$ cat config.mk
export PLATFORM = ihp-sg13g2
export DESIGN_NAME = measure_display
export DESIGN_NICKNAME = d
export VERILOG_FILES = /design/src/rtl/measure_pkg.sv /design/src/rtl/seg7_decode.sv /design/src/rtl/measure_display.sv
export SDC_FILE = /design/constraint.sdc
export NUM_CORES = 1
export LEC_CHECK = 0
export BUFFER_PORTS_ARGS = -buffer_cell sg13g2_buf_2
export CAP_MARGIN = 30
export CORE_ASPECT_RATIO = 1.4
export CORE_MARGIN = 20
export CORE_UTILIZATION = 30
export DETAILED_ROUTE_END_ITERATION = 16
export HOLD_SLACK_MARGIN = 0.05
export RECOVER_POWER = 100
export SLEW_MARGIN = 20
export SYNTH_ARGS = -nofsm -noshare
export SYNTH_HDL_FRONTEND = slang
export SYNTH_SLANG_ARGS = --single-unit
$ cat constraint.sdc
create_clock -name clock -period 4.4 [get_ports clock]
set_input_delay 1.32 -clock clock [delete_from_list [all_inputs] [get_ports clock]]
set_output_delay 1.32 -clock clock [all_outputs]
set_load 0.02 [all_outputs]
$ cat src/rtl/measure_pkg.sv
// Shared constants and types for the measurement display block.
package measure_pkg;

  localparam int unsigned NUM_W      = 14;
  localparam int unsigned BCD_DIGITS = 5;
  localparam int unsigned BCD_W      = 4 * BCD_DIGITS;
  localparam int unsigned CNT_W      = 4;

  // Counter value on the final double-dabble step
  localparam logic [CNT_W-1:0] SHIFT_LAST = CNT_W'(NUM_W - 1);

  typedef enum logic [1:0] {
    IDLE  = 2'd0,
    SHIFT = 2'd1,
    DONE  = 2'd2
  } state_e;

  localparam logic [2:0] MODE_NONE = 3'd0;
  localparam logic [2:0] MODE_X    = 3'd1;
  localparam logic [2:0] MODE_Y    = 3'd2;

  localparam logic [6:0] SEG_BLANK = 7'h7F;
  localparam logic [6:0] SEG_DASH  = 7'h3F;

  // Double-dabble correction applied to one BCD nibble before a shift
  function automatic logic [3:0] bcd_adjust(input logic [3:0] d);
    return (d >= 4'd5) ? (d + 4'd3) : d;
  endfunction

endpackage

$ cat src/rtl/seg7_decode.sv
// Hex value to active-low seven-segment glyph, bit order {g,f,e,d,c,b,a}.
module seg7_decode (
  input  logic [3:0] i_val,
  output logic [6:0] o_seg
);

  // Glyph lookup; 10..15 render as A b C d E F
  always_comb begin
    o_seg = 7'h7F;
    case (i_val)
      4'd0:    o_seg = 7'h40;
      4'd1:    o_seg = 7'h79;
      4'd2:    o_seg = 7'h24;
      4'd3:    o_seg = 7'h30;
      4'd4:    o_seg = 7'h19;
      4'd5:    o_seg = 7'h12;
      4'd6:    o_seg = 7'h02;
      4'd7:    o_seg = 7'h78;
      4'd8:    o_seg = 7'h00;
      4'd9:    o_seg = 7'h10;
      4'd10:   o_seg = 7'h08;
      4'd11:   o_seg = 7'h03;
      4'd12:   o_seg = 7'h46;
      4'd13:   o_seg = 7'h21;
      4'd14:   o_seg = 7'h06;
      default: o_seg = 7'h0E;
    endcase
  end

endmodule

$ cat src/rtl/measure_display.sv
// Converts a 14-bit cursor measurement to five decimal seven-segment digits
// plus a mode/wave indicator, using a serial double-dabble conversion.
// Optional build macro: LEADING_ZERO_BLANK_EN blanks leading zeros on hex4..hex1.
module measure_display
  import measure_pkg::*;
(
  input  logic             clock,
  input  logic             resetn,
  input  logic [NUM_W-1:0] num,
  input  logic [2:0]       measurement,
  input  logic [1:0]       waveSel,
  output logic [6:0]       hex0,
  output logic [6:0]       hex1,
  output logic [6:0]       hex2,
  output logic [6:0]       hex3,
  output logic [6:0]       hex4,
  output logic [6:0]       hex5,
  output logic             busy,
  output logic             valid
);

  state_e           r_state;
  logic [NUM_W-1:0] r_num;      // latched value, doubles as the snapshot
  logic [2:0]       r_mode;
  logic [1:0]       r_wave;
  logic             r_snap_ok;  // snapshot holds a completed conversion
  logic [NUM_W-1:0] r_shreg;
  logic [BCD_W-1:0] r_acc;
  logic [CNT_W-1:0] r_cnt;

  logic [BCD_W-1:0] w_adj;
  logic [BCD_W-1:0] w_acc_next;
  logic             w_change;
  logic [6:0]       w_seg [BCD_DIGITS];
  logic [6:0]       w_hex [BCD_DIGITS];
  logic [6:0]       w_ind_seg;
  logic [3:0]       w_ind_val;
  logic [6:0]       w_hex5;

  assign w_change = !r_snap_ok || (num != r_num) || (measurement != r_mode) ||
                    (waveSel != r_wave);

  // Nibble-wise add-3 correction ahead of the shift
  always_comb begin
    w_adj = '0;
    for (int i = 0; i < BCD_DIGITS; i++) begin
      w_adj[4*i +: 4] = bcd_adjust(r_acc[4*i +: 4]);
    end
  end

  // Top nibble never reaches 8 for a 14-bit input, so dropping its MSB is safe
  assign w_acc_next = (w_adj << 1) | {{(BCD_W-1){1'b0}}, r_shreg[NUM_W-1]};

  for (genvar gi = 0; gi < BCD_DIGITS; gi++) begin : g_digit
    seg7_decode u_dec (
      .i_val (r_acc[4*gi +: 4]),
      .o_seg (w_seg[gi])
    );
  end

  // Indicator: letter A..D for cursor x, digit 1..4 for cursor y
  assign w_ind_val = (r_mode == MODE_X) ? (4'd10 + {2'b00, r_wave}) : (4'd1 + {2'b00, r_wave});

  seg7_decode u_ind (
    .i_val (w_ind_val),
    .o_seg (w_ind_seg)
  );

`ifdef LEADING_ZERO_BLANK_EN
  logic [BCD_DIGITS-1:0] w_lead_zero;  // bit i: digits i..top are all zero

  // Running zero detect from the most significant digit downwards
  always_comb begin
    w_lead_zero = '0;
    w_lead_zero[BCD_DIGITS-1] = (r_acc[BCD_W-1 -: 4] == 4'd0);
    for (int i = int'(BCD_DIGITS) - 2; i >= 0; i--) begin
      w_lead_zero[i] = w_lead_zero[i+1] && (r_acc[4*i +: 4] == 4'd0);
    end
  end
`endif

  // Select the glyph for each display from the mode and converted digits
  always_comb begin
    for (int i = 0; i < BCD_DIGITS; i++) begin
      w_hex[i] = SEG_BLANK;
      if (r_mode == MODE_NONE) begin
        w_hex[i] = SEG_BLANK;
      end else if (r_mode > MODE_Y) begin
        w_hex[i] = SEG_DASH;
      end else begin
        w_hex[i] = w_seg[i];
`ifdef LEADING_ZERO_BLANK_EN
        if ((i != 0) && w_lead_zero[i]) w_hex[i] = SEG_BLANK;
`endif
      end
    end
    if (r_mode == MODE_NONE) begin
      w_hex5 = SEG_BLANK;
    end else if (r_mode > MODE_Y) begin
      w_hex5 = SEG_DASH;
    end else begin
      w_hex5 = w_ind_seg;
    end
  end

  // Conversion FSM with registered displays and status
  always_ff @(posedge clock or negedge resetn) begin
    if (!resetn) begin
      r_state   <= IDLE;
      r_num     <= '0;
      r_mode    <= '0;
      r_wave    <= '0;
      r_snap_ok <= 1'b0;
      r_shreg   <= '0;
      r_acc     <= '0;
      r_cnt     <= '0;
      busy      <= 1'b0;
      valid     <= 1'b0;
      hex0      <= SEG_BLANK;
      hex1      <= SEG_BLANK;
      hex2      <= SEG_BLANK;
      hex3      <= SEG_BLANK;
      hex4      <= SEG_BLANK;
      hex5      <= SEG_BLANK;
    end else begin
      unique case (r_state)
        IDLE: begin
          if (w_change) begin
            r_num     <= num;
            r_mode    <= measurement;
            r_wave    <= waveSel;
            r_snap_ok <= 1'b0;
            r_shreg   <= num;
            r_acc     <= '0;
            r_cnt     <= '0;
            busy      <= 1'b1;
            r_state   <= SHIFT;
          end
        end
        SHIFT: begin
          r_acc   <= w_acc_next;
          r_shreg <= r_shreg << 1;
          r_cnt   <= r_cnt + 1'b1;
          if (r_cnt == SHIFT_LAST) r_state <= DONE;
        end
        DONE: begin
          hex0      <= w_hex[0];
          hex1      <= w_hex[1];
          hex2      <= w_hex[2];
          hex3      <= w_hex[3];
          hex4      <= w_hex[4];
          hex5      <= w_hex5;
          r_snap_ok <= 1'b1;
          valid     <= 1'b1;
          busy      <= 1'b0;
          r_state   <= IDLE;
        end
        default: r_state <= IDLE;
      endcase
    end
  end

endmodule

After elaboration in Yosys (flattened, before gate mapping)

Memories as Yosys holds them, arrays and structs flattened.
Cells that the tools add are included.

Memories: 6
Input port bits: 21
Memory bits (read-only): 672
Register bits after elaboration: 104
Word-level logic and storage cells: 89

Memory list:

| name             | words | bits a word | read ports | clocked after Yosys merged registers in | write ports | line              | RTL |
|---|---|---|---|---|---|---|---|
| (name not given) | 16    | 7           | 1          | 0                                       | 0           | seg7_decode.sv:10 | `case (i_val)` |
| (name not given) | 16    | 7           | 1          | 0                                       | 0           | seg7_decode.sv:10 |  |
| (name not given) | 16    | 7           | 1          | 0                                       | 0           | seg7_decode.sv:10 |  |
| (name not given) | 16    | 7           | 1          | 0                                       | 0           | seg7_decode.sv:10 |  |
| (name not given) | 16    | 7           | 1          | 0                                       | 0           | seg7_decode.sv:10 |  |
| (name not given) | 16    | 7           | 1          | 0                                       | 0           | seg7_decode.sv:10 |  |

Equality and inequality tests: 9
Mux-type cells: 31
$lt $le $gt $ge: 6
Reductions and logical operators: 12
Add/subtract/negate cells: 8
Bitwise gates (word level): 1

Operators with widths:

| kind                | count |
|---|---|
| $mux 7              | 12 |
| $pmux 20 s2         | 1 |
| $pmux 14 s2         | 1 |
| $mux 4              | 6 |
| $ge 4x3->1 const B  | 5 |
| $mux 20             | 1 |
| $or 20x1->20        | 1 |
| $add 4x2->4 const B | 4 |
| $mux 14             | 1 |
| $ne 14x14->1        | 1 |
| $pmux 4 s2          | 1 |
| $reduce_and 2->1    | 4 |
| $add 4x1->4 const B | 1 |
| $add 4x2->4 const A | 1 |
| $eq 4x4->1 const B  | 1 |
| $mux 2              | 2 |
| $ne 2x2->1 const B  | 2 |
| $pmux 1 s2          | 2 |
| $pmux 2 s2          | 1 |
| $reduce_bool 2->1   | 2 |
| $add 1x2->3 const A | 1 |
| $add 3x2->3 const B | 1 |
| $eq 3x1->1 const B  | 1 |
| $gt 3x2->1 const B  | 1 |
| other kinds (10)    | 13 |

Longest topological paths before layout

Gate-level depths: netlist of run 1.

Depth in word-level cells: 6
Depth in mapped cells: 9

Modules after synthesis

Synthesis of run 1 repeated with hierarchy kept, for this count alone.

Cells, all modules: 730
Area, all modules: 11,687.7 sq um

By module, submodules not included:

| module                             | instances | area each (sq um) | cells an instance |
|---|---|---|---|
| measure_display                    | 1         | 9,084.6           | 502 |
| seg7_decode (g_digit[1].u_dec ...) | 3         | 442.6             | 39 |
| seg7_decode (u_ind)                | 1         | 448.1             | 38 |
| seg7_decode (g_digit[0].u_dec)     | 1         | 417.2             | 36 |
| seg7_decode (g_digit[4].u_dec)     | 1         | 409.9             | 37 |

Worst setup path before layout of run 1

OpenSTA, ideal clock, no wires.

Kind: input-to-reg
Start point: in num[5]
End point: reg r_mode[0]
Setup time: 0.117 ns
Data arrival time: 2.173 ns
Slack: 2.110 ns
Cell stages on the path: 7
Path buffers: 2
Required time: 4.283 ns
Cells stage by stage: xor2_1 > nor4_1 > and3_1 > buf_4 > a21oi_2 > buf_8 > mux2_1

Word-level cells in the longest chain between the ends: 5

Ends and longest elaborated chain:

| item                              | line                   | RTL |
|---|---|---|
| from (decl)                       | measure_display.sv:9   | `input logic [NUM_W-1:0] num,` |
| $ne 14x14->1                      | measure_display.sv:40  | `assign w_change = !r_snap_ok \|\| (num != r_num) \|\| (measurement != r_mode) \|\|` |
| $logic_or 1x1->1 (3 in series)    | measure_display.sv:40  |  |
| $reduce_and 2->1 (no source line) | n/a                    |  |
| to (signal assigned)              | measure_display.sv:130 | `r_mode <= measurement;` |
| to (decl)                         | measure_display.sv:24  | `logic [2:0] r_mode;` |

No other way between the ends.
A chain may end at the register's enable or synchronous reset.

Final worst setup path of run 1

Start point: in measurement[0]
End point: reg r_cnt[3]

Word-level cells in the longest chain between the ends: 5

Ends and longest elaborated chain:

| item                              | line                   | RTL |
|---|---|---|
| from (decl)                       | measure_display.sv:10  | `input logic [2:0] measurement,` |
| $ne 3x3->1                        | measure_display.sv:40  |  |
| $logic_or 1x1->1 (2 in series)    | measure_display.sv:40  |  |
| $ne 2x2->1 (no source line)       | n/a                    |  |
| $reduce_and 2->1 (no source line) | n/a                    |  |
| to (signal assigned)              | measure_display.sv:143 | `r_cnt <= r_cnt + 1'b1;` |
| to (decl)                         | measure_display.sv:29  | `logic [CNT_W-1:0] r_cnt;` |

No other way between the ends.

==> flow_metrics.tcl, run 1 <==
set metrics [dict create \
    drt_wl_total_microns 21500 \
    hp-start "hex2[5]" \
    grtUsagemetal3 0.0867 \
    cts_resized 0 \
    cellInternalPower_uw 2650 \
    grt_first_pass_wirelength_microns 33600 \
    cp-start-kind "input port" \
    violations "max-fanout violations" \
    gp_congestion 0.509 \
    skew_ps 9.33 \
    io_buffers 64 \
    rows 58 \
    fin_cells 831 \
    tightest_slew_ps 387 \
    place_area_sq_um 11500 \
    htree_levels 4 \
    yosys_register_bits 104 \
    max_stage_delay_ps 350 \
    ant_nets 0 \
    netSwitchingPower_uw 1050 \
    cp_max_fo 7 \
    p_seq_frac 0.501 \
    drc 0 \
    dp_hpwl_microns 17000 \
    syn_nets 746 \
    ys_seq_area_frac 0.468 \
    crit_start "measurement[0]" \
    avgSynthCellArea_sq_um 15.0 \
    status "finished with violations" \
    cts_tree "built" \
    critPathBufInv 2 \
    yosys-top-cells-count "dfrbpq_1 (104), o21ai_1 (90), inv_1 (82), nand2_1 (56), nor2_1 (47)" \
    grt.metal2_usage 0.135 \
    setup_tns_ps 0 \
    rr_startpoint "r_wave[1]" \
    core-area_sq_um 35300 \
    clk_path_buf_depth 2 \
    syn-instance-count 725 \
    synthFlopType "dfrbpq_1" \
    cap_violations 0 \
    wl_per_cell_microns 25.8 \
    firstDrtPassIters 5 \
    endpoint_kind "register" \
    drive_gt1_frac 0.0421 \
    yosysTopAreaCell "dfrbpq_1" \
    post-cts-setup-buffers 0 \
    clock.fmax_mhz 385 \
    clock_latency_ps 300 \
    rsz0062_at_grt "false" \
    die_h_microns 265 \
    p_sw_frac 0.283 \
    overflow 0 \
    crit_path_frequent_cell "buf_1" \
    grt_antenna_before_repair 0 \
    vias 5275 \
    die_w_microns 201 \
    drv_slew 0 \
    final_net_count 846 \
    root_buffer "buf_8" \
    power.density_nw_per_um2 305 \
    stdcell_area_sq_um 12200 \
    postLayoutCoreUtil 0.345 \
    hold_path.class "reg2reg" \
    postCtsHoldBufs 0 \
    crit_family "simple AND/OR/NAND/NOR gates" \
    cp_slowest_cell "a21oi_1" \
    metal4_usage 0.000908 \
    synth_most_common_cell "dfrbpq_1" \
    crit_type "in2reg" \
    taps 0 \
    max_slew_margin 0.846 \
    clk_pin_slew_ps 30 \
    dp.cells 806 \
    drt_iter0_markers 312 \
    crit_chain "buf_1, xnor2_1, nand4_1, nor3_1, a21oi_1, buf_1, o21ai_1" \
    netlist_area_sq_um 10900 \
    synth_cell_type_count 32 \
    numCtsBuffers 17 \
    finalCriticalPeriod_ps 2600 \
    hold_violations 0 \
    power_frac_clock 0.225 \
    required_ps 4560 \
    start_util 0.309 \
    whs_ps 280 \
    peakVddDrop_mv 3.27 \
    pwr-share-comb 0.274 \
    grt_max_degree 17 \
    synth_top_area_share 0.468 \
    syn_to_final_growth_pct 11.6 \
    worstPathArrival_ps 2760 \
    io_pins 65 \
    synth_area_leaders "dfrbpq_1 (47%), o21ai_1 (7.5%), inv_1 (4.1%)" \
    leakagePower_uw 1.49 \
    grt_use_total 0.0544 \
    grt_pass1_vias 5151 \
    clock-sinks 104 \
    gr-max-usage-layer "Metal2" \
    insertedDiodeCount 0 \
    dieArea_sq_um 53300 \
    via_per_inst 6.35 \
    ys_warn_count 1 \
    fin_crit_sh 0.591 \
    setup_viol 0 \
    drv_fanout 1 \
]
power groups by stage:
stage | clock network [uW] | logic, uW | registers [uW]
floorplan | 0 | 806 | 1790
global placement | 0 | 1030 | 1870
detailed placement | 0 | 1040 | 1870
CTS | 849 | 1050 | 1860
global route | 886 | 1140 | 1880
finish | 834 | 1010 | 1850
cell families (layout without fill, tap and decap cells):
kind of cell,Yosys count,in the layout,share of synthesized area
AND/OR/NAND/NOR,241,241,0.190
buffers and inverters,139,245,0.0902
AO/OA/AOI/OAI,198,198,0.187
XOR/XNOR,26,26,0.0347
multiplexers,17,17,0.0302
flip-flops,104,104,0.468
state kept, by name (all words and copies together) (netlist names):
| register | cells |
|---|---|
| hex3 | 7 |
| hex0 | 7 |
| r_acc | 20 |
| hex5 | 7 |
| busy | 1 |
| valid | 1 |
| hex2 | 7 |
| hex1 | 7 |
| r_cnt | 4 |
| r_snap_ok | 1 |
| r_shreg | 14 |
| hex4 | 7 |
| r_mode | 3 |
| r_state | 2 |
| r_num | 14 |
| r_wave | 2 |
through the flow:
stage,worst slack (ps),total power (uW)
3_3_place_gp,1730,2900
3_5_place_dp,1720,2910
5_1_grt,1700,3910
6_report,1800,3700
4_1_cts,2020,3750
2_1_floorplan,2110,2600
area by class of cell:
class | instances | area [sq um]
Timing Repair Buffer | 138 | 1030
Fill cell | 2345 | 23100
Clock buffer | 17 | 749
Clock inverter | 8 | 43.5
Inverter | 82 | 446
Multi-Input combinational cell | 482 | 4780
Sequential cell | 104 | 5090
cells in the final DEF, fill, tap and decap left out:
master    netlist  final
nand3_1        30     30
nor2b_1        10     10
nand2b_1       20     20
nand2_1        56     57
and2_1         18     18
inv_1          82     90
a21oi_1        39     41
and3_1          1      1
mux2_1         16     16
buf_1          38    121
a21o_1         27     27
and4_1          1      1
or2_1           6      6
nor3_1         26     27
xnor2_1        12     12
nand4_1         8      8
o21ai_1        90     90
mux4_1          1      1
nor4_2          1      1
buf_2           8     17
xor2_1         14     14
nor2_1         47     48
dfrbpq_1      104    104
a221oi_1       15     15
nor4_1         14     14
buf_16          0     16
buf_8           3      1
a22oi_1        25     25
layer usage:
layer | up-vias | wire length [microns]
Metal1 | 2747 | -
Metal2 | 2377 | 11300
Metal3 | 146 | 9280
Metal4 | 5 | 853
Metal5 | - | 22
worst min-delay path, stage by stage, from the launching register on:
cell	delay, ps
dfrbpq_1	180
nand2_1	30
o21ai_1	40
path summary, 6_finish.rpt:
path                            cells after the start        to  slack, ps
worst max-delay path                                7  r_cnt[3]       1800
worst min-delay path                                2   hex2[5]        280
worst max register to register                      6  r_cnt[3]       2630
worst min register to register                      2   hex2[5]        280
max in group asynchronous                           4  r_acc[7]       2270
min in group asynchronous                           1  r_num[1]       1310
No activity file was read; power rests on OpenSTA's default activity.
==> run 2: changes to the inputs <==
==> constraint.sdc (replaced) <==
create_clock -name clock -period 2.35 [get_ports clock]
set_input_delay 0.705 -clock clock [delete_from_list [all_inputs] [get_ports clock]]
set_output_delay 0.705 -clock clock [all_outputs]
set_load 0.02 [all_outputs]
==> flow_metrics.tcl, run 2 (synthesis gave the netlist of run 1 again) <==
set metrics [dict create \
    wl_per_cell_microns 25.6 \
    root_buffer "buf_8" \
    vias 5274 \
    via_per_inst 6.30 \
    drv_fanout 1 \
    skew_ps 7.22 \
    grt_antenna_before_repair 0 \
    rr_startpoint "r_wave[1]" \
    grt_pass1_vias 5352 \
    drt_wl_total_microns 21400 \
    die_h_microns 265 \
    io_buffers 64 \
    grt_first_pass_wirelength_microns 34200 \
    cts_tree "built" \
    overflow 0 \
    max_slew_margin 0.809 \
    drt_iter0_markers 263 \
    firstDrtPassIters 4 \
    final_common_cell "buf_1" \
    clock-sinks 104 \
    drive_gt1_frac 0.0430 \
    cp-start-kind "input port" \
    final_net_count 852 \
    hp-start "valid" \
    cts_resized 0 \
    setup_viol 0 \
    dr_wl_metal3_microns 9350 \
    violations "max-fanout violations" \
    crit_path_frequent_cell "buf_1" \
    insertedDiodeCount 0 \
    power.density_nw_per_um2 568 \
    postLayoutCoreUtil 0.346 \
    finalCriticalPeriod_ps 1880 \
    r2r_cells 7 \
    numCtsBuffers 17 \
    crit_family "simple AND/OR/NAND/NOR gates" \
    crit_start "num[6]" \
    htree_levels 4 \
    fin_crit_sh 0.800 \
    die_w_microns 201 \
    postCtsHoldBufs 0 \
    dieArea_sq_um 53300 \
    top_regs "r_acc: 20 flops, r_num: 14 flops, r_shreg: 14 flops" \
    ant_nets 0 \
    rows 58 \
    core-area_sq_um 35300 \
    clock.fmax_mhz 532 \
    start_util 0.309 \
    gp_congestion 0.513 \
    endpoint_kind "register" \
    post-cts-setup-buffers 0 \
    cp_slowest_cell "a21oi_1" \
    max_stage_delay_ps 310 \
    crit_type "in2reg" \
    grt_use_total 0.0555 \
    power_uw 6930 \
    cp_max_fo 8 \
    peakVddDrop_mv 6.53 \
    taps 0 \
    largest_register "r_acc" \
    wl_metal2_microns 11300 \
    syn_to_final_growth_pct 12.0 \
    drc 0 \
    top_layer "Metal5" \
    cp.depth 7 \
    worstPathArrival_ps 2050 \
    status "finished with violations" \
    wl_metal4_microns 732 \
    io_pins 65 \
    drv_slew 0 \
    hold_violations 0 \
    setup_tns_ps 0 \
    crit_chain "buf_1, xor2_1, nor4_1, and3_1, a21oi_1, buf_1, o21ai_1" \
    grt_max_degree 17 \
    largest_register_ffs 20 \
    reg2reg_slack_ps 680 \
    required_ps 2520 \
    cap_violations 0 \
    clock_latency_ps 300 \
    clk_pin_slew_ps 30 \
    r2r_end "r_acc[11]" \
    hold_path.class "reg2reg" \
    rsz0062_at_grt "false" \
    final_cell_mix "buf_1 (127), dfrbpq_1 (104), inv_1 (90), o21ai_1 (90), nand2_1 (57)" \
    tightest_slew_ps 478 \
    cp-endpoint "r_acc[4]" \
    critPathBufInv 2 \
    dp_hpwl_microns 16700 \
    clk_path_buf_depth 2 \
    leakagePower_uw 1.49 \
    fill_cells 2348 \
]
-- run 2: worst min path at each step --
stage	to	slack, ps	cells after the start
2_1_floorplan	hex2[5]	260	2
3_3_place_gp	hex2[3]	270	2
3_5_place_dp	hex2[5]	280	2
4_1_cts	hex2[5]	290	2
5_1_grt	hex2[5]	300	2
6_report	valid	280	1
-- run 2: report_power, final --
group	switching (uW)	total, uW	internal [uW]
Clock	521	1550	1030
Combinational	1160	1910	753
Sequential	281	3470	3190
-- run 2: routing by layer --
metal | track usage | up-vias
Metal5 | 0 | -
Metal3 | 0.0872 | 108
Metal1 | - | 2761
Metal4 | 0.000908 | 4
Metal2 | 0.139 | 2401
-- run 2: final cells by class --
type | count | area, sq um | area share
clock buffers | 17 | 749 | 0.0614
clock inverters | 8 | 43.5 | 0.00357
inverters | 82 | 446 | 0.0366
multi-input cells | 482 | 4790 | 0.393
flip-flops and latches | 104 | 5090 | 0.418
repair buffers | 144 | 1080 | 0.0882
-- run 2: through the flow --
| step | hold WS [ps] | instances | cell area, sq um | setup WS, ps |
|---|---|---|---|---|
| floorplan | 262 | 725 | 10900 | 675 |
| detailed placement | 279 | 812 | 11500 | 248 |
| global placement | 275 | 812 | 11500 | 268 |
| global route | 297 | 837 | 12200 | 316 |
| finish | 281 | 837 | 12200 | 469 |
| CTS | 287 | 837 | 12300 | 578 |
==> run 3: changes to the inputs <==
==> constraint.sdc (replaced) <==
create_clock -name clock -period 1.83 [get_ports clock]
set_input_delay 0.549 -clock clock [delete_from_list [all_inputs] [get_ports clock]]
set_output_delay 0.549 -clock clock [all_outputs]
set_load 0.02 [all_outputs]
==> flow_metrics.tcl, run 3 (synthesis gave the netlist of run 1 again) <==
set metrics [dict create \
    status "finished with violations" \
    violations "max-fanout violations" \
    numCtsBuffers 17 \
    rows 58 \
    insertedDiodeCount 0 \
    grt_max_degree 17 \
    postLayoutCoreUtil 0.347 \
    skew_ps 14.3 \
    syn_to_final_growth_pct 12.3 \
    core-area_sq_um 35300 \
    gp_congestion 0.504 \
    via_per_inst 6.26 \
    wl_per_cell_microns 25.5 \
    multi_input_area_sq_um 4790 \
    largest_register_ffs 20 \
    seqCellArea_sq_um 5090 \
    final_cell_mix "buf_1 (126), dfrbpq_1 (104), inv_1 (90), o21ai_1 (90), nand2_1 (57)" \
    start_util 0.309 \
    endpoint_kind "register" \
    fill_cells 2357 \
    htree_levels 4 \
    cp_max_fo 8 \
    cp_slowest_cell "nor4_1" \
    rr_startpoint "r_wave[1]" \
    cts_tree "built" \
    io_pins 65 \
    fin_crit_sh 0.853 \
    top_regs "r_acc: 20 flops, r_num: 14 flops, r_shreg: 14 flops" \
    dp.cells 815 \
    required_ps 1990 \
    peakVddDrop_mv 7.66 \
    vias 5261 \
    firstDrtPassIters 4 \
    crit_chain "buf_2, xor2_1, nor4_1, and3_1, a21oi_1, buf_1, o21ai_1" \
    io_buffers 64 \
    largest_register "r_acc" \
    clk_path_buf_depth 2 \
    leakagePower_uw 1.48 \
    root_buffer "buf_8" \
    drt_iter0_markers 282 \
    clk_pin_slew_ps 30 \
    final_common_cell "buf_1" \
    grt_use_total 0.0548 \
    setup_tns_ps 0 \
    clock.fmax_mhz 641 \
    drt_wl_total_microns 21400 \
    reg2reg_slack_ps 300 \
    drive_gt1_frac 0.0476 \
    hold_violations 0 \
    tightest_slew_ps 344 \
    drc 0 \
    overflow 0 \
    finalCriticalPeriod_ps 1560 \
    crit_type "in2reg" \
    grt_first_pass_wirelength_microns 33600 \
    drv_fanout 1 \
    cts_resized 0 \
    crit_start "num[6]" \
    hold_path.class "reg2reg" \
    die_w_microns 201 \
    fin_cells 840 \
    setup_viol 0 \
    cap_violations 0 \
    taps 0 \
    hp-start "hex2[5]" \
    post-cts-setup-buffers 0 \
    max_slew_margin 0.863 \
    max_stage_delay_ps 230 \
    drv_slew 0 \
    grt_antenna_before_repair 0 \
    ant_nets 0 \
    dp_hpwl_microns 17000 \
    cp-start-kind "input port" \
    final_net_count 855 \
    die_h_microns 265 \
    clock-sinks 104 \
    clock_latency_ps 310 \
    dieArea_sq_um 53300 \
    rsz0062_at_grt "false" \
    grt_pass1_vias 5215 \
    power.density_nw_per_um2 728 \
    postCtsHoldBufs 0 \
    worstPathArrival_ps 1720 \
]
[run 3: cell type report]
cell class,count,area share
clock buffer,17,0.0613
clock inverter,8,0.00356
inverter,82,0.0365
multi-input combinational,482,0.392
sequential,104,0.417
timing repair buffer,147,0.0904
[run 3: critical path: cells and delay by family]
family,cells,cell delay (ps)
simple gates,2,450
compound gates,2,340
buf+inv,2,290
xor+xnor,1,100
[run 3: worst paths after layout]
| kind | depth (start not counted) | end |
|---|---|---|
| setup reg to reg | 6 | r_acc[4] |
| hold / removal | 2 | hex2[5] |
| hold reg to reg | 2 | hex2[5] |
| min in group asynchronous | 1 | valid |
| setup / recovery | 7 | r_acc[4] |
| max in group asynchronous | 3 | busy |
[run 3: power by group]
group | total [uW] | internal, uW | switching, uW
Combinational | 2450 | 971 | 1480
Clock | 1990 | 1320 | 666
Sequential | 4470 | 4090 | 374
[run 3: through the flow]
stage | area (sq um) | hold slack (ps) | setup WS, ps | power (uW)
3_5_place_dp | 11600 | 279 | 52.4 | 7030
6_report | 12200 | 285 | 269 | 8910
3_3_place_gp | 11600 | 277 | 114 | 7000
5_1_grt | 12200 | 299 | 114 | 9390
4_1_cts | 12400 | 287 | 325 | 9030
2_1_floorplan | 10900 | 262 | 311 | 6250
[run 3: per-layer routing]
metal	vias up	wire, microns	GRT usage	part of all wire
Metal1	2770	-	-	-
Metal2	2372	11400	0.138	0.53
Metal3	119	9350	0.0863	0.44
Metal4	0	606	0	0.028
Metal5	-	0	0	0
